==> src/rtl/operand_collector_if.sv <==
// Put-stream and bundle-output signals of the operand collector.
// The slave modport is the collector's view; master is the view of its surrounding logic.
interface operand_collector_if #(
  parameter int W     = 8,
  parameter int NSLOT = 3,
  parameter int CW    = $clog2(NSLOT + 1)
);
  logic                 put_valid;
  logic [W-1:0]         put_data;
  logic [CW-1:0]        need;
  logic                 flush;
  logic                 put_ready;
  logic                 bundle_valid;
  logic                 bundle_ready;
  logic [NSLOT*W-1:0]   slot_data;
  logic [NSLOT-1:0]     slot_valid;
  logic [CW-1:0]        count;
  logic                 err_need;

  modport slave (
    input  put_valid, put_data, need, flush, bundle_ready,
    output put_ready, bundle_valid, slot_data, slot_valid, count, err_need
  );

  modport master (
    output put_valid, put_data, need, flush, bundle_ready,
    input  put_ready, bundle_valid, slot_data, slot_valid, count, err_need
  );
endinterface

==> src/rtl/operand_collector.sv <==
// Collects up to NSLOT operand words into a fill buffer, then hands the finished
// bundle to a double-buffered output register guarded by a valid/ready handshake.
module operand_collector #(
  parameter int W     = 8,
  parameter int NSLOT = 3,
  parameter int CW    = $clog2(NSLOT + 1)
) (
  input logic                  clk,
  input logic                  reset,
  operand_collector_if.slave   bus
);

  typedef enum logic [1:0] {IDLE, FILL, FULL} fillState_t;

  fillState_t           stateQ, stateNext;
  logic [CW-1:0]        countQ, countNext;
  logic [CW-1:0]        needQ, needNext;
  logic [W-1:0]         fillQ [NSLOT];
  logic [W-1:0]         fillNext [NSLOT];
  logic [NSLOT*W-1:0]   outDataQ, outDataNext;
  logic [NSLOT-1:0]     outMaskQ, outMaskNext;
  logic                 outValidQ, outValidNext;
  logic                 errNeedQ, errNeedNext;

  logic                 putReady, accept, xferOk, completes, loadOut, needBad;
  logic [CW-1:0]        needClamp, effNeed;
  logic [W-1:0]         mergedData [NSLOT];
  logic [NSLOT-1:0]     loadMask;
  logic [NSLOT*W-1:0]   loadData;

  assign needBad   = (bus.need == '0) || (bus.need > CW'(NSLOT));
  assign needClamp = needBad ? CW'(NSLOT) : bus.need;
  assign putReady  = !reset && !bus.flush && (stateQ != FULL);
  assign accept    = bus.put_valid && putReady;
  assign xferOk    = !outValidQ || bus.bundle_ready;
  // The bundle length is only known from the incoming need on the first word.
  assign effNeed   = (stateQ == IDLE) ? needClamp : needQ;
  assign completes = accept && ((countQ + CW'(1)) == effNeed);
  assign loadOut   = !bus.flush && xferOk && (completes || (stateQ == FULL));

  // Output image: fill contents plus the word arriving this cycle, unused slots zeroed.
  generate
    for (genvar gi = 0; gi < NSLOT; gi++) begin : gSlot
      assign mergedData[gi] = (accept && (countQ == CW'(gi))) ? bus.put_data : fillQ[gi];
      assign loadMask[gi]   = CW'(gi) < effNeed;
      assign loadData[gi*W +: W] = loadMask[gi] ? mergedData[gi] : '0;
    end
  endgenerate

  always_comb begin
    stateNext    = stateQ;
    countNext    = countQ;
    needNext     = needQ;
    fillNext     = fillQ;
    errNeedNext  = 1'b0;
    outValidNext = outValidQ && !bus.bundle_ready;
    outDataNext  = outDataQ;
    outMaskNext  = outMaskQ;

    if (loadOut) begin
      outValidNext = 1'b1;
      outDataNext  = loadData;
      outMaskNext  = loadMask;
    end

    if (bus.flush) begin
      stateNext = IDLE;
      countNext = '0;
      for (int i = 0; i < NSLOT; i++) fillNext[i] = '0;
    end else begin
      case (stateQ)
        IDLE, FILL: begin
          if (accept) begin
            fillNext[countQ] = bus.put_data;
            if (stateQ == IDLE) begin
              needNext    = needClamp;
              errNeedNext = needBad;
            end
            if (completes && xferOk) begin
              stateNext = IDLE;
              countNext = '0;
            end else begin
              stateNext = completes ? FULL : FILL;
              countNext = countQ + CW'(1);
            end
          end
        end
        FULL: begin
          if (xferOk) begin
            stateNext = IDLE;
            countNext = '0;
          end
        end
        default: stateNext = IDLE;
      endcase
    end
  end

  always_ff @(posedge clk or posedge reset) begin
    if (reset) begin
      stateQ    <= IDLE;
      countQ    <= '0;
      needQ     <= '0;
      outDataQ  <= '0;
      outMaskQ  <= '0;
      outValidQ <= 1'b0;
      errNeedQ  <= 1'b0;
      for (int i = 0; i < NSLOT; i++) fillQ[i] <= '0;
    end else begin
      stateQ    <= stateNext;
      countQ    <= countNext;
      needQ     <= needNext;
      outDataQ  <= outDataNext;
      outMaskQ  <= outMaskNext;
      outValidQ <= outValidNext;
      errNeedQ  <= errNeedNext;
      for (int i = 0; i < NSLOT; i++) fillQ[i] <= fillNext[i];
    end
  end

  assign bus.put_ready    = putReady;
  assign bus.bundle_valid = outValidQ;
  assign bus.slot_data    = outDataQ;
  assign bus.slot_valid   = outMaskQ;
  assign bus.count        = countQ;
  assign bus.err_need     = errNeedQ;

endmodule

==> src/flat_wrapper.sv <==
// flat-port wrapper written by rule: the top's interface ports become plain ports
module operand_collector_flat 
#(
  parameter int W     = 8,
  parameter int NSLOT = 3,
  parameter int CW    = $clog2(NSLOT + 1)
)
  (clk, reset, bus_put_valid, bus_put_data, bus_need, bus_flush, bus_bundle_ready, bus_put_ready, bus_bundle_valid, bus_slot_data, bus_slot_valid, bus_count, bus_err_need);
  operand_collector_if #(.W(W), .NSLOT(NSLOT), .CW(CW)) bus_i ();
  input logic clk;
  input logic reset;
  input wire logic [$bits(bus_i.put_valid)-1:0] bus_put_valid;
  input wire logic [$bits(bus_i.put_data)-1:0] bus_put_data;
  input wire logic [$bits(bus_i.need)-1:0] bus_need;
  input wire logic [$bits(bus_i.flush)-1:0] bus_flush;
  input wire logic [$bits(bus_i.bundle_ready)-1:0] bus_bundle_ready;
  output wire logic [$bits(bus_i.put_ready)-1:0] bus_put_ready;
  output wire logic [$bits(bus_i.bundle_valid)-1:0] bus_bundle_valid;
  output wire logic [$bits(bus_i.slot_data)-1:0] bus_slot_data;
  output wire logic [$bits(bus_i.slot_valid)-1:0] bus_slot_valid;
  output wire logic [$bits(bus_i.count)-1:0] bus_count;
  output wire logic [$bits(bus_i.err_need)-1:0] bus_err_need;
  assign bus_i.put_valid = bus_put_valid;
  assign bus_i.put_data = bus_put_data;
  assign bus_i.need = bus_need;
  assign bus_i.flush = bus_flush;
  assign bus_i.bundle_ready = bus_bundle_ready;
  assign bus_put_ready = bus_i.put_ready;
  assign bus_bundle_valid = bus_i.bundle_valid;
  assign bus_slot_data = bus_i.slot_data;
  assign bus_slot_valid = bus_i.slot_valid;
  assign bus_count = bus_i.count;
  assign bus_err_need = bus_i.err_need;
  operand_collector #(.W(W), .NSLOT(NSLOT), .CW(CW)) u_core (.clk(clk), .reset(reset), .bus(bus_i));
endmodule
==> config.mk <==
export PLATFORM = ihp-sg13g2
export DESIGN_NAME = operand_collector_flat
export DESIGN_NICKNAME = d
export VERILOG_FILES = /design/src/rtl/operand_collector_if.sv /design/src/rtl/operand_collector.sv /design/src/flat_wrapper.sv
export SDC_FILE = /design/constraint.sdc
export NUM_CORES = 1
export LEC_CHECK = 0
export BUFFER_PORTS_ARGS = -buffer_cell sg13g2_buf_2
export CORE_MARGIN = 20
export CORE_UTILIZATION = 50
export DETAILED_ROUTE_END_ITERATION = 6
export PLACE_DENSITY = 0.77
export SKIP_LAST_GASP = 1
export SLEW_MARGIN = 20
export SYNTH_ARGS = -nofsm -noshare
export SYNTH_HDL_FRONTEND = slang
export SYNTH_SLANG_ARGS = --single-unit
export TNS_END_PERCENT = 20
==> constraint.sdc <==
create_clock -name clk -period 1.41 [get_ports clk]
set_input_delay 0.141 -clock clk [delete_from_list [all_inputs] [get_ports clk]]
set_output_delay 0.141 -clock clk [all_outputs]
set_load 0.005 [all_outputs]
==> flow_metrics.env, run 1 <==
export IMPL_cp_top_family="multiplexers"
export IMPL_ir_drop_v=0.00641
export IMPL_gp_congestion=0.534
export IMPL_die_w_um=144
export IMPL_maxCapViolations=0
export IMPL_clkPwrFrac=0.327
export IMPL_cp_slowest_stage_delay_ps=210
export IMPL_die_height_um=144
export IMPL_avgSynthCellArea_um2=18.4
export IMPL_h_tree_depth=4
export IMPL_ys_ff_latch=59
export IMPL_fp_row_count=26
export IMPL_p_leak_nw=262
export IMPL_grt_total_usage=0.0694
export IMPL_netSwitchingFraction=0.163
export IMPL_fin_crit_ps=1380
export IMPL_nNetsFinal=416
export IMPL_path_clk_slew_ps=30
export IMPL_drv_slew=0
export IMPL_antenna_found_initial=0
export IMPL_drc=0
export IMPL_ios=47
export IMPL_pwr_share_seq=0.593
export IMPL_cts_tree="done"
export IMPL_p_int_w=0.00343
export IMPL_grt_pass1_vias=2428
export IMPL_wire_per_inst_um=25.4
export IMPL_hold_viol=0
export IMPL_viasPerCell=5.80
export IMPL_synth_seq_area_share=0.532
export IMPL_yosysWarnings=1
export IMPL_gr_usage_metal2=0.182
export IMPL_drv_fanout=1
export IMPL_tap_cells=0
export IMPL_syn_nets=310
export IMPL_whs_ps=44.2
export IMPL_rsz0062_at_grt="yes"
export IMPL_synth_flop_cell="dfrbpq_1"
export IMPL_combPwrFrac=0.080
export IMPL_multiInputGateArea_um2=2290
export IMPL_syn_to_final_growth_pct=22.0
export IMPL_status="complete, but fails checks"
export IMPL_use_metal4=0.00110
export IMPL_relSlewSlack=0.905
export IMPL_port_buffers=46
export IMPL_grt_pass1_wl_um=16000
export IMPL_synth_top_area_share=0.532
export IMPL_synth_top_area_cell="dfrbpq_1"
export IMPL_violations="max-fanout violations"
export IMPL_syn_cell_area_um2=5430
export IMPL_nFillCells=520
export IMPL_start_kind="flop"
export IMPL_finalPower_w=0.00410
export IMPL_netlist_instances=295
export IMPL_required_ps=1620
export IMPL_clk_path_buf_depth=2
export IMPL_setup_violations=0
export IMPL_period_share=0.975
export IMPL_grt_busiest_layer="Metal2"
export IMPL_antenna_cells=0
export IMPL_yosys_top_cells_area="dfrbpq_1, mux2_1, nand2_1"
export IMPL_drt_initial_drc_count=148
export IMPL_fin_skew_ps=4.06
export IMPL_min_path_type="in2reg"
export IMPL_cp_data_arrival_time_ps=1580
export IMPL_grt_max_degree=17
export IMPL_power_density_nw_per_um2=619
export IMPL_cts_made_buffers=17
export IMPL_firstDrtPassIters=4
export IMPL_clk_insertion_delay_late_ps=330
export IMPL_drive_gt1_frac=0.218
export IMPL_crit_path_end_kind="flop"
export IMPL_path_buf_inv=2
export IMPL_ys_types=29
export IMPL_cp_cell_sequence="nor2_2 -> mux2_1 -> xor2_1 -> mux2_2 -> a21oi_2 -> buf_8 -> buf_8 -> mux2_1"
export IMPL_die_area_um2=20800
export IMPL_core_area_um2=10200
export IMPL_root_buffer="buf_4"
export IMPL_p_sw_w=0.000667
export IMPL_clock_sinks=59
export IMPL_dpl_hpwl_um=7760
export IMPL_worst_pin_slew_ps=238
export IMPL_overflow=0
export IMPL_num_vias=2345
export IMPL_fmax_mhz=727
export IMPL_critPathMaxFanout=8
export IMPL_wirelength_um=10300
export IMPL_start_util=0.533
export IMPL_metal3_usage=0.104
export IMPL_crit_type="reg2reg"
export IMPL_seq_area_um2=2890
export IMPL_worst_path_max_delay_cell="mux2_2"
export IMPL_ant_nets=0
## final timing paths
check,startpoint,endpoint,slack [ps],cells past startpoint
worst max-delay path,u_core.stateQ[1]$_DFFE_PP0P_,u_core.bus.slot_data[0]$_DFFE_PP0P_,30,8
min in group asynchronous,reset,u_core.stateQ[1]$_DFFE_PP0P_,190,2
max in group asynchronous,reset,u_core.fillQ[22]$_DFFE_PP0P_,830,4
worst max register to register,u_core.stateQ[1]$_DFFE_PP0P_,u_core.bus.slot_data[0]$_DFFE_PP0P_,30,8
worst min-delay path,bus_put_data[0],u_core.fillQ[8]$_DFFE_PP0P_,40,3
worst min register to register,u_core.fillQ[5]$_DFFE_PP0P_,u_core.fillQ[5]$_DFFE_PP0P_,300,2
## cell usage in the layout, fill, tap and decap left out, drive strengths merged, types with 2 or more instances in the layout
cell type and n:
inv 14, nand2b 13, and2 12, dlygate4sd3 2
mux2 41, nand3 8, buf 118, o21ai 4
a21o 9, nor2 3, a21oi 37, nor3 8
nor2b 14, dfrbpq 59, nand2 54, nor4 2
## state kept, by name (all words and copies together), names as in the netlist
signal,cells
u_core.fillQ,24
u_core.needQ,2
u_core.bus.err_need,1
u_core.bus.slot_data,24
u_core.stateQ,2
u_core.bus.bundle_valid,1
u_core.bus.slot_valid,3
u_core.bus.count,2
## cell families (layout without fill, tap and decap cells)
group | Yosys count | in the layout | share of synthesized area
and+or+nand+nor | 118 | 118 | 0.186
DFF | 59 | 59 | 0.532
AOI/OAI and AO/OA | 50 | 50 | 0.0905
muxes | 41 | 41 | 0.137
buffers and inverters | 25 | 134 | 0.0481
xor gates and xnor gates | 2 | 2 | 0.00535
## worst reg2reg max path: stages (launching register included)
cell and delay (ps):
dfrbpq_2 190, nor2_2 100, mux2_1 190, xor2_1 120
mux2_2 210, a21oi_2 80, buf_8 110, buf_8 90
mux2_1 160
## cells in the mapped netlist, types with 5 or more instances
master,n
a21o_1,9
a21oi_1,36
nor3_1,5
nand3_1,8
inv_1,9
and2_1,12
nand2_1,54
nand2b_1,13
nor2b_1,14
buf_1,10
mux2_1,40
dfrbpq_1,59
## through the flow
stage | TNS (ps) | setup slack (ps) | cell area, µm² | utilization | std cells
3_3_place_gp | -225 | -23.6 | 6020 | 0.591 | 373
3_5_place_dp | -1520 | -93.3 | 6030 | 0.592 | 374
5_1_grt | -795 | -45.3 | 6630 | 0.650 | 404
2_1_floorplan | -169 | -17.8 | 5430 | - | 295
4_1_cts | -40.9 | -31.1 | 6530 | 0.641 | 400
6_report | 0 | 34.8 | 6630 | 0.650 | 404
## timing repair
| action | 4_1_cts | 5_1_grt |
|---|---|---|
| setup endpoints to repair | 25 | 43 |
| hold buffers | 2 | 0 |
| setup buffers | 2 | 4 |
| gates resized for setup | 3 | 10 |
| pin swaps | 0 | 3 |
| endpoints found under the hold margin | 1 | 0 |
## layout make-up
type / instances / share of cell area
repair buffers: 103 / 0.148
clock inverters: 5 / 0.00411
clock buffers: 17 / 0.0591
multi-input cells: 211 / 0.345
inverters: 9 / 0.00739
flip-flops and latches: 59 / 0.436
## power groups by stage
stage / combinational [W] / clock (W) / sequential [W]
final: 0.000330 / 0.00134 / 0.00243
after global routing: 0.000361 / 0.00144 / 0.00243
after CTS: 0.000327 / 0.00136 / 0.00243
after detailed placement: 0.000319 / 0 / 0.00245
after global placement: 0.000310 / 0 / 0.00245
after floorplan: 0.000183 / 0 / 0.00244
## routing by layer
layer	part of all wire	routed length, µm	up-vias
Metal1	-	-	1265
Metal3	0.42	4340	55
Metal4	0.033	343	0
Metal2	0.54	5590	1025
Metal5	0	0	-
(Power assumes the default switching activity.)
==> inputs of run 2 (changes only) <==
--- a/config.mk
+++ b/config.mk
@@ -7,9 +7,9 @@
 export LEC_CHECK = 0
 export BUFFER_PORTS_ARGS = -buffer_cell sg13g2_buf_2
 export CORE_MARGIN = 20
-export CORE_UTILIZATION = 50
+export CORE_UTILIZATION = 40
 export DETAILED_ROUTE_END_ITERATION = 6
-export PLACE_DENSITY = 0.77
+export PLACE_DENSITY = 0.64
 export SKIP_LAST_GASP = 1
 export SLEW_MARGIN = 20
 export SYNTH_ARGS = -nofsm -noshare
==> flow_metrics.env, run 2 (same netlist as run 1, synthesis figures left out) <==
export IMPL_setup_violations=0
export IMPL_h_tree_depth=4
export IMPL_die_area_um2=24500
export IMPL_die_height_um=157
export IMPL_fin_skew_ps=4.82
export IMPL_nFillCells=772
export IMPL_fin_crit_ps=1400
export IMPL_drc=0
export IMPL_cp_slowest_stage_delay_ps=220
export IMPL_worst_path_max_delay_cell="mux2_2"
export IMPL_dp_cells=380
export IMPL_power_density_nw_per_um2=619
export IMPL_cts_tree="done"
export IMPL_nNetsFinal=418
export IMPL_multiInputGateArea_um2=2290
export IMPL_seq_area_um2=2890
export IMPL_drv_slew=0
export IMPL_hold_viol=0
export IMPL_grt_pass1_vias=2511
export IMPL_antenna_cells=0
export IMPL_fp_row_count=30
export IMPL_critPathMaxFanout=8
export IMPL_worst_pin_slew_ps=215
export IMPL_drt_initial_drc_count=120
export IMPL_die_w_um=157
export IMPL_maxCapViolations=0
export IMPL_p_leak_nw=444
export IMPL_cp_data_arrival_time_ps=1610
export IMPL_dpl_hpwl_um=7800
export IMPL_period_share=0.992
export IMPL_ios=47
export IMPL_cts_made_buffers=17
export IMPL_core_area_um2=13200
export IMPL_relSlewSlack=0.914
export IMPL_clk_path_buf_depth=2
export IMPL_clock_sinks=59
export IMPL_drv_fanout=1
export IMPL_drive_gt1_frac=0.214
export IMPL_start_kind="flop"
export IMPL_path_clk_slew_ps=30
export IMPL_startpoint="u_core.stateQ[1]$_DFFE_PP0P_"
export IMPL_num_vias=2353
export IMPL_violations="max-fanout violations"
export IMPL_crit_path_end_kind="flop"
export IMPL_syn_to_final_growth_pct=21.9
export IMPL_finalPower_w=0.00410
export IMPL_start_util=0.412
export IMPL_grt_max_degree=17
export IMPL_rsz0062_at_grt="yes"
export IMPL_place_ws_ps=-60.9
export IMPL_gp_congestion=0.508
export IMPL_port_buffers=46
export IMPL_cp_top_family="multiplexers"
export IMPL_grt_total_usage=0.0606
export IMPL_fin_ws_ps=11.9
export IMPL_r2r_end="u_core.bus.slot_data[17]$_DFFE_PP0P_"
export IMPL_whs_ps=44.5
export IMPL_path_buf_inv=2
export IMPL_r2r_start="u_core.stateQ[1]$_DFFE_PP0P_"
export IMPL_critical_path_depth=8
export IMPL_wire_per_inst_um=25.4
export IMPL_antenna_found_initial=0
export IMPL_grt_pass1_wl_um=16200
export IMPL_setup_tns_final_ps=0
export IMPL_fmax_mhz=715
export IMPL_reg2reg_slack_ps=10
export IMPL_ir_drop_v=0.00643
export IMPL_tap_cells=0
export IMPL_wirelength_um=10300
export IMPL_cp_cell_sequence="nor2_2 -> mux2_1 -> xor2_1 -> mux2_2 -> a21oi_2 -> buf_8 -> buf_16 -> a21o_1"
export IMPL_crit_type="reg2reg"
export IMPL_final_cell_mix="dfrbpq_1, buf_2, nand2_1"
export IMPL_overflow=0
export IMPL_layout_commonest_cell="dfrbpq_1"
export IMPL_required_ps=1620
export IMPL_reg2regPathDepth=8
export IMPL_ant_nets=0
export IMPL_clk_insertion_delay_late_ps=330
export IMPL_root_buffer="buf_4"
export IMPL_firstDrtPassIters=4
export IMPL_min_path_type="in2reg"
export IMPL_crit_end="u_core.bus.slot_data[17]$_DFFE_PP0P_"
export IMPL_status="complete, but fails checks"
export IMPL_viasPerCell=5.80
export IMPL_fin_cells=406
==> run 2: cell count changes in the layout (fill, tap and decap cells not counted), sizes merged <==
cell	previous run	this run
buf	118	121
dlygate4sd3	2	1
==> run 2: worst min-delay path by stage <==
| stage | endpoint | startpoint | depth (start not counted) | slack (ps) |
|---|---|---|---|---|
| 3_5_place_dp | u_core.fillQ[4]$_DFFE_PP0P_ | u_core.fillQ[4]$_DFFE_PP0P_ | 2 | 290 |
| 6_report | u_core.bus.err_need$_DFF_PP0_ | bus_need[0] | 3 | 40 |
| 5_1_grt | u_core.bus.err_need$_DFF_PP0_ | bus_need[0] | 3 | 30 |
| 3_3_place_gp | u_core.fillQ[9]$_DFFE_PP0P_ | u_core.fillQ[9]$_DFFE_PP0P_ | 2 | 290 |
| 2_1_floorplan | u_core.bus.err_need$_DFF_PP0_ | bus_need[0] | 1 | 200 |
| 4_1_cts | u_core.bus.err_need$_DFF_PP0_ | bus_need[0] | 3 | 30 |
==> run 2: worst register-to-register path: stages, from the launching register on <==
cell and delay [ps]:
dfrbpq_2 190, nor2_2 90, mux2_1 190, xor2_1 110, mux2_2 220, a21oi_2 180, buf_8 140, buf_16 80
a21o_1 90
==> run 2: timing repair <==
action	4_1_cts	5_1_grt
setup buffers	1	2
pin swaps	0	3
hold endpoints to repair	1	0
gates resized for setup	2	9
endpoints found under the setup margin	13	32
hold buffers	1	0
==> run 2: power breakdown <==
part / switching (W) / total, W / internal, W
clock: 0.000480 / 0.00134 / 0.000863
sequential: 0.0000361 / 0.00243 / 0.00239
combinational: 0.000152 / 0.000327 / 0.000174
==> run 2: per-layer routing <==
metal	track usage	up-vias	wire length, µm
Metal5	0	-	0
Metal4	0	0	227
Metal3	0.0973	32	4610
Metal2	0.151	1053	5480
Metal1	-	1268	-
==> run 2: final cells by class <==
| cell class | count | share of cell area |
|---|---|---|
| clock buffer | 17 | 0.0592 |
| clock inverter | 5 | 0.00411 |
| inverter | 9 | 0.00740 |
| multi-input combinational | 211 | 0.346 |
| sequential | 59 | 0.437 |
| timing repair buffer | 105 | 0.146 |
==> run 2: through the flow <==
step	utilization	cell area [µm²]
finish	0.502	6620
global route	0.502	6620
CTS	0.497	6540
detailed placement	0.462	6090
global placement	0.462	6080
floorplan	-	5430
==> inputs of run 3 (changes only) <==
--- a/config.mk
+++ b/config.mk
@@ -5,11 +5,12 @@
 export SDC_FILE = /design/constraint.sdc
 export NUM_CORES = 1
 export LEC_CHECK = 0
-export BUFFER_PORTS_ARGS = -buffer_cell sg13g2_buf_2
+export CORE_ASPECT_RATIO = 2
 export CORE_MARGIN = 20
 export CORE_UTILIZATION = 40
 export DETAILED_ROUTE_END_ITERATION = 6
-export PLACE_DENSITY = 0.64
+export DONT_BUFFER_PORTS = 1
+export PLACE_DENSITY = 0.59
 export SKIP_LAST_GASP = 1
 export SLEW_MARGIN = 20
 export SYNTH_ARGS = -nofsm -noshare
==> flow_metrics.env, run 3 (same netlist as run 1, synthesis figures left out) <==
export IMPL_setup_violations=7
export IMPL_grt_pass1_vias=2327
export IMPL_cp_slowest_stage_delay_ps=210
export IMPL_drc=0
export IMPL_start_kind="flop"
export IMPL_reg2reg_slack_ps=-6
export IMPL_ant_nets=0
export IMPL_ir_drop_v=0.00465
export IMPL_cp_data_arrival_time_ps=1590
export IMPL_antenna_cells=0
export IMPL_drive_gt1_frac=0.110
export IMPL_rsz0062_at_grt="yes"
export IMPL_root_buffer="buf_8"
export IMPL_num_vias=2344
export IMPL_worst_path_max_delay_cell="mux2_2"
export IMPL_gp_congestion=0.481
export IMPL_power_density_nw_per_um2=738
export IMPL_fin_crit_ps=1420
export IMPL_antenna_found_initial=0
export IMPL_path_clk_slew_ps=30
export IMPL_firstDrtPassIters=4
export IMPL_metal2Wirelength_um=6730
export IMPL_fin_skew_ps=5.24
export IMPL_cp_cell_sequence="nor2_2 -> mux2_1 -> xor2_1 -> mux2_2 -> a21oi_2 -> buf_8 -> buf_16 -> mux2_1"
export IMPL_critPathMaxFanout=8
export IMPL_ios=47
export IMPL_final_util=0.524
export IMPL_fmax_mhz=706
export IMPL_metal4_length_um=600
export IMPL_fin_ws_ps=-5.86
export IMPL_viasPerCell=6.27
export IMPL_p_leak_nw=438
export IMPL_period_share=1.00
export IMPL_maxCapViolations=0
export IMPL_status="complete, but fails checks"
export IMPL_setup_tns_final_ps=-13.0
export IMPL_grt_pass1_wl_um=17400
export IMPL_crit_path_end_kind="flop"
export IMPL_dpl_hpwl_um=8220
export IMPL_clock_sinks=59
export IMPL_whs_ps=47.5
export IMPL_cts_tree="done"
export IMPL_relSlewSlack=0.867
export IMPL_drt_initial_drc_count=183
export IMPL_tap_cells=0
export IMPL_hold_viol=0
export IMPL_grt_total_usage=0.0681
export IMPL_violations="max-fanout violations, negative setup slack"
export IMPL_place_area_um2=5700
export IMPL_wirelength_um=11600
export IMPL_worst_pin_slew_ps=334
export IMPL_start_util=0.417
export IMPL_min_path_type="in2reg"
export IMPL_die_area_um2=25100
export IMPL_drv_slew=0
export IMPL_clk_path_buf_depth=2
export IMPL_port_buffers=0
export IMPL_syn_to_final_growth_pct=25.7
export IMPL_die_height_um=205
export IMPL_core_area_um2=13000
export IMPL_final_cell_mix="dfrbpq_1, nand2_1, buf_1"
export IMPL_fin_area_um2=6830
export IMPL_drv_fanout=1
export IMPL_required_ps=1580
export IMPL_wl_metal3_um=4220
export IMPL_cts_made_buffers=17
export IMPL_crit_type="reg2reg"
export IMPL_cpMostUsedCell="mux2_1"
export IMPL_wire_per_inst_um=30.9
export IMPL_fp_row_count=42
export IMPL_h_tree_depth=4
export IMPL_nNetsFinal=386
export IMPL_clk_insertion_delay_late_ps=290
export IMPL_overflow=0
export IMPL_grt_max_degree=26
export IMPL_layout_commonest_cell="dfrbpq_1"
export IMPL_die_w_um=122
[run 3: cell types whose count changed in the layout (fill, tap and decap cells not counted), sizes merged]
| cell | delta |
|---|---|
| dlygate4sd3 | +10 |
| buf | -42 |
[run 3: worst max-delay path: cells and delay by family, from the launching register on]
kind,cells,cell delay (ps)
mux,3,560
xor+xnor,1,110
compound gates,1,140
flops,1,190
buf+inv,2,190
simple gates,1,90
[run 3: through the flow]
step	std cells	setup slack [ps]	total power (W)
floorplan	295	-17.8	0.00263
global placement	329	-60.8	0.00269
detailed placement	329	-75.6	0.00270
CTS	367	-23.6	0.00507
global route	374	-72.5	0.00519
finish	374	-5.86	0.00504
[run 3: what timing repair did]
item,CTS,global route
gates resized for setup,3,6
hold buffers,11,0
hold endpoints to repair,26,0
setup buffers,5,3
pin swaps,1,1
setup endpoints to repair,24,41
[run 3: layer usage]
metal	vias to the layer above	track usage	share of wire
Metal1	1205	-	-
Metal2	1080	0.197	0.58
Metal3	59	0.0861	0.37
Metal4	0	0	0.052
Metal5	-	0	0
[run 3: worst paths after layout]
path                                                    from                                   to  cells past startpoint
worst max-delay path            u_core.stateQ[0]$_DFFE_PP0P_  u_core.bus.slot_data[5]$_DFFE_PP0P_                      8
worst min-delay path                               bus_flush          u_core.needQ[1]$_DFFE_PP0P_                      2
worst max register to register  u_core.stateQ[0]$_DFFE_PP0P_  u_core.bus.slot_data[5]$_DFFE_PP0P_                      8
worst min register to register   u_core.fillQ[9]$_DFFE_PP0P_          u_core.fillQ[9]$_DFFE_PP0P_                      2
max in group asynchronous                              reset  u_core.bus.slot_data[2]$_DFFE_PP0P_                      3
min in group asynchronous                              reset         u_core.stateQ[0]$_DFFE_PP0P_                      1
[run 3: cell type report]
class                      count  area [µm²]
multi-input combinational    211        2290
timing repair buffer          73         816
clock buffer                  17         749
fill                         719        6210
clock inverter                 5        27.2
inverter                       9        49.0
sequential                    59        2890
[run 3: power by group]
part	switching, W	internal, W	total, W
Combinational	0.000124	0.000149	0.000273
Clock	0.000617	0.00170	0.00232
Sequential	0.0000465	0.00240	0.00244
Total	0.000787	0.00425	0.00504
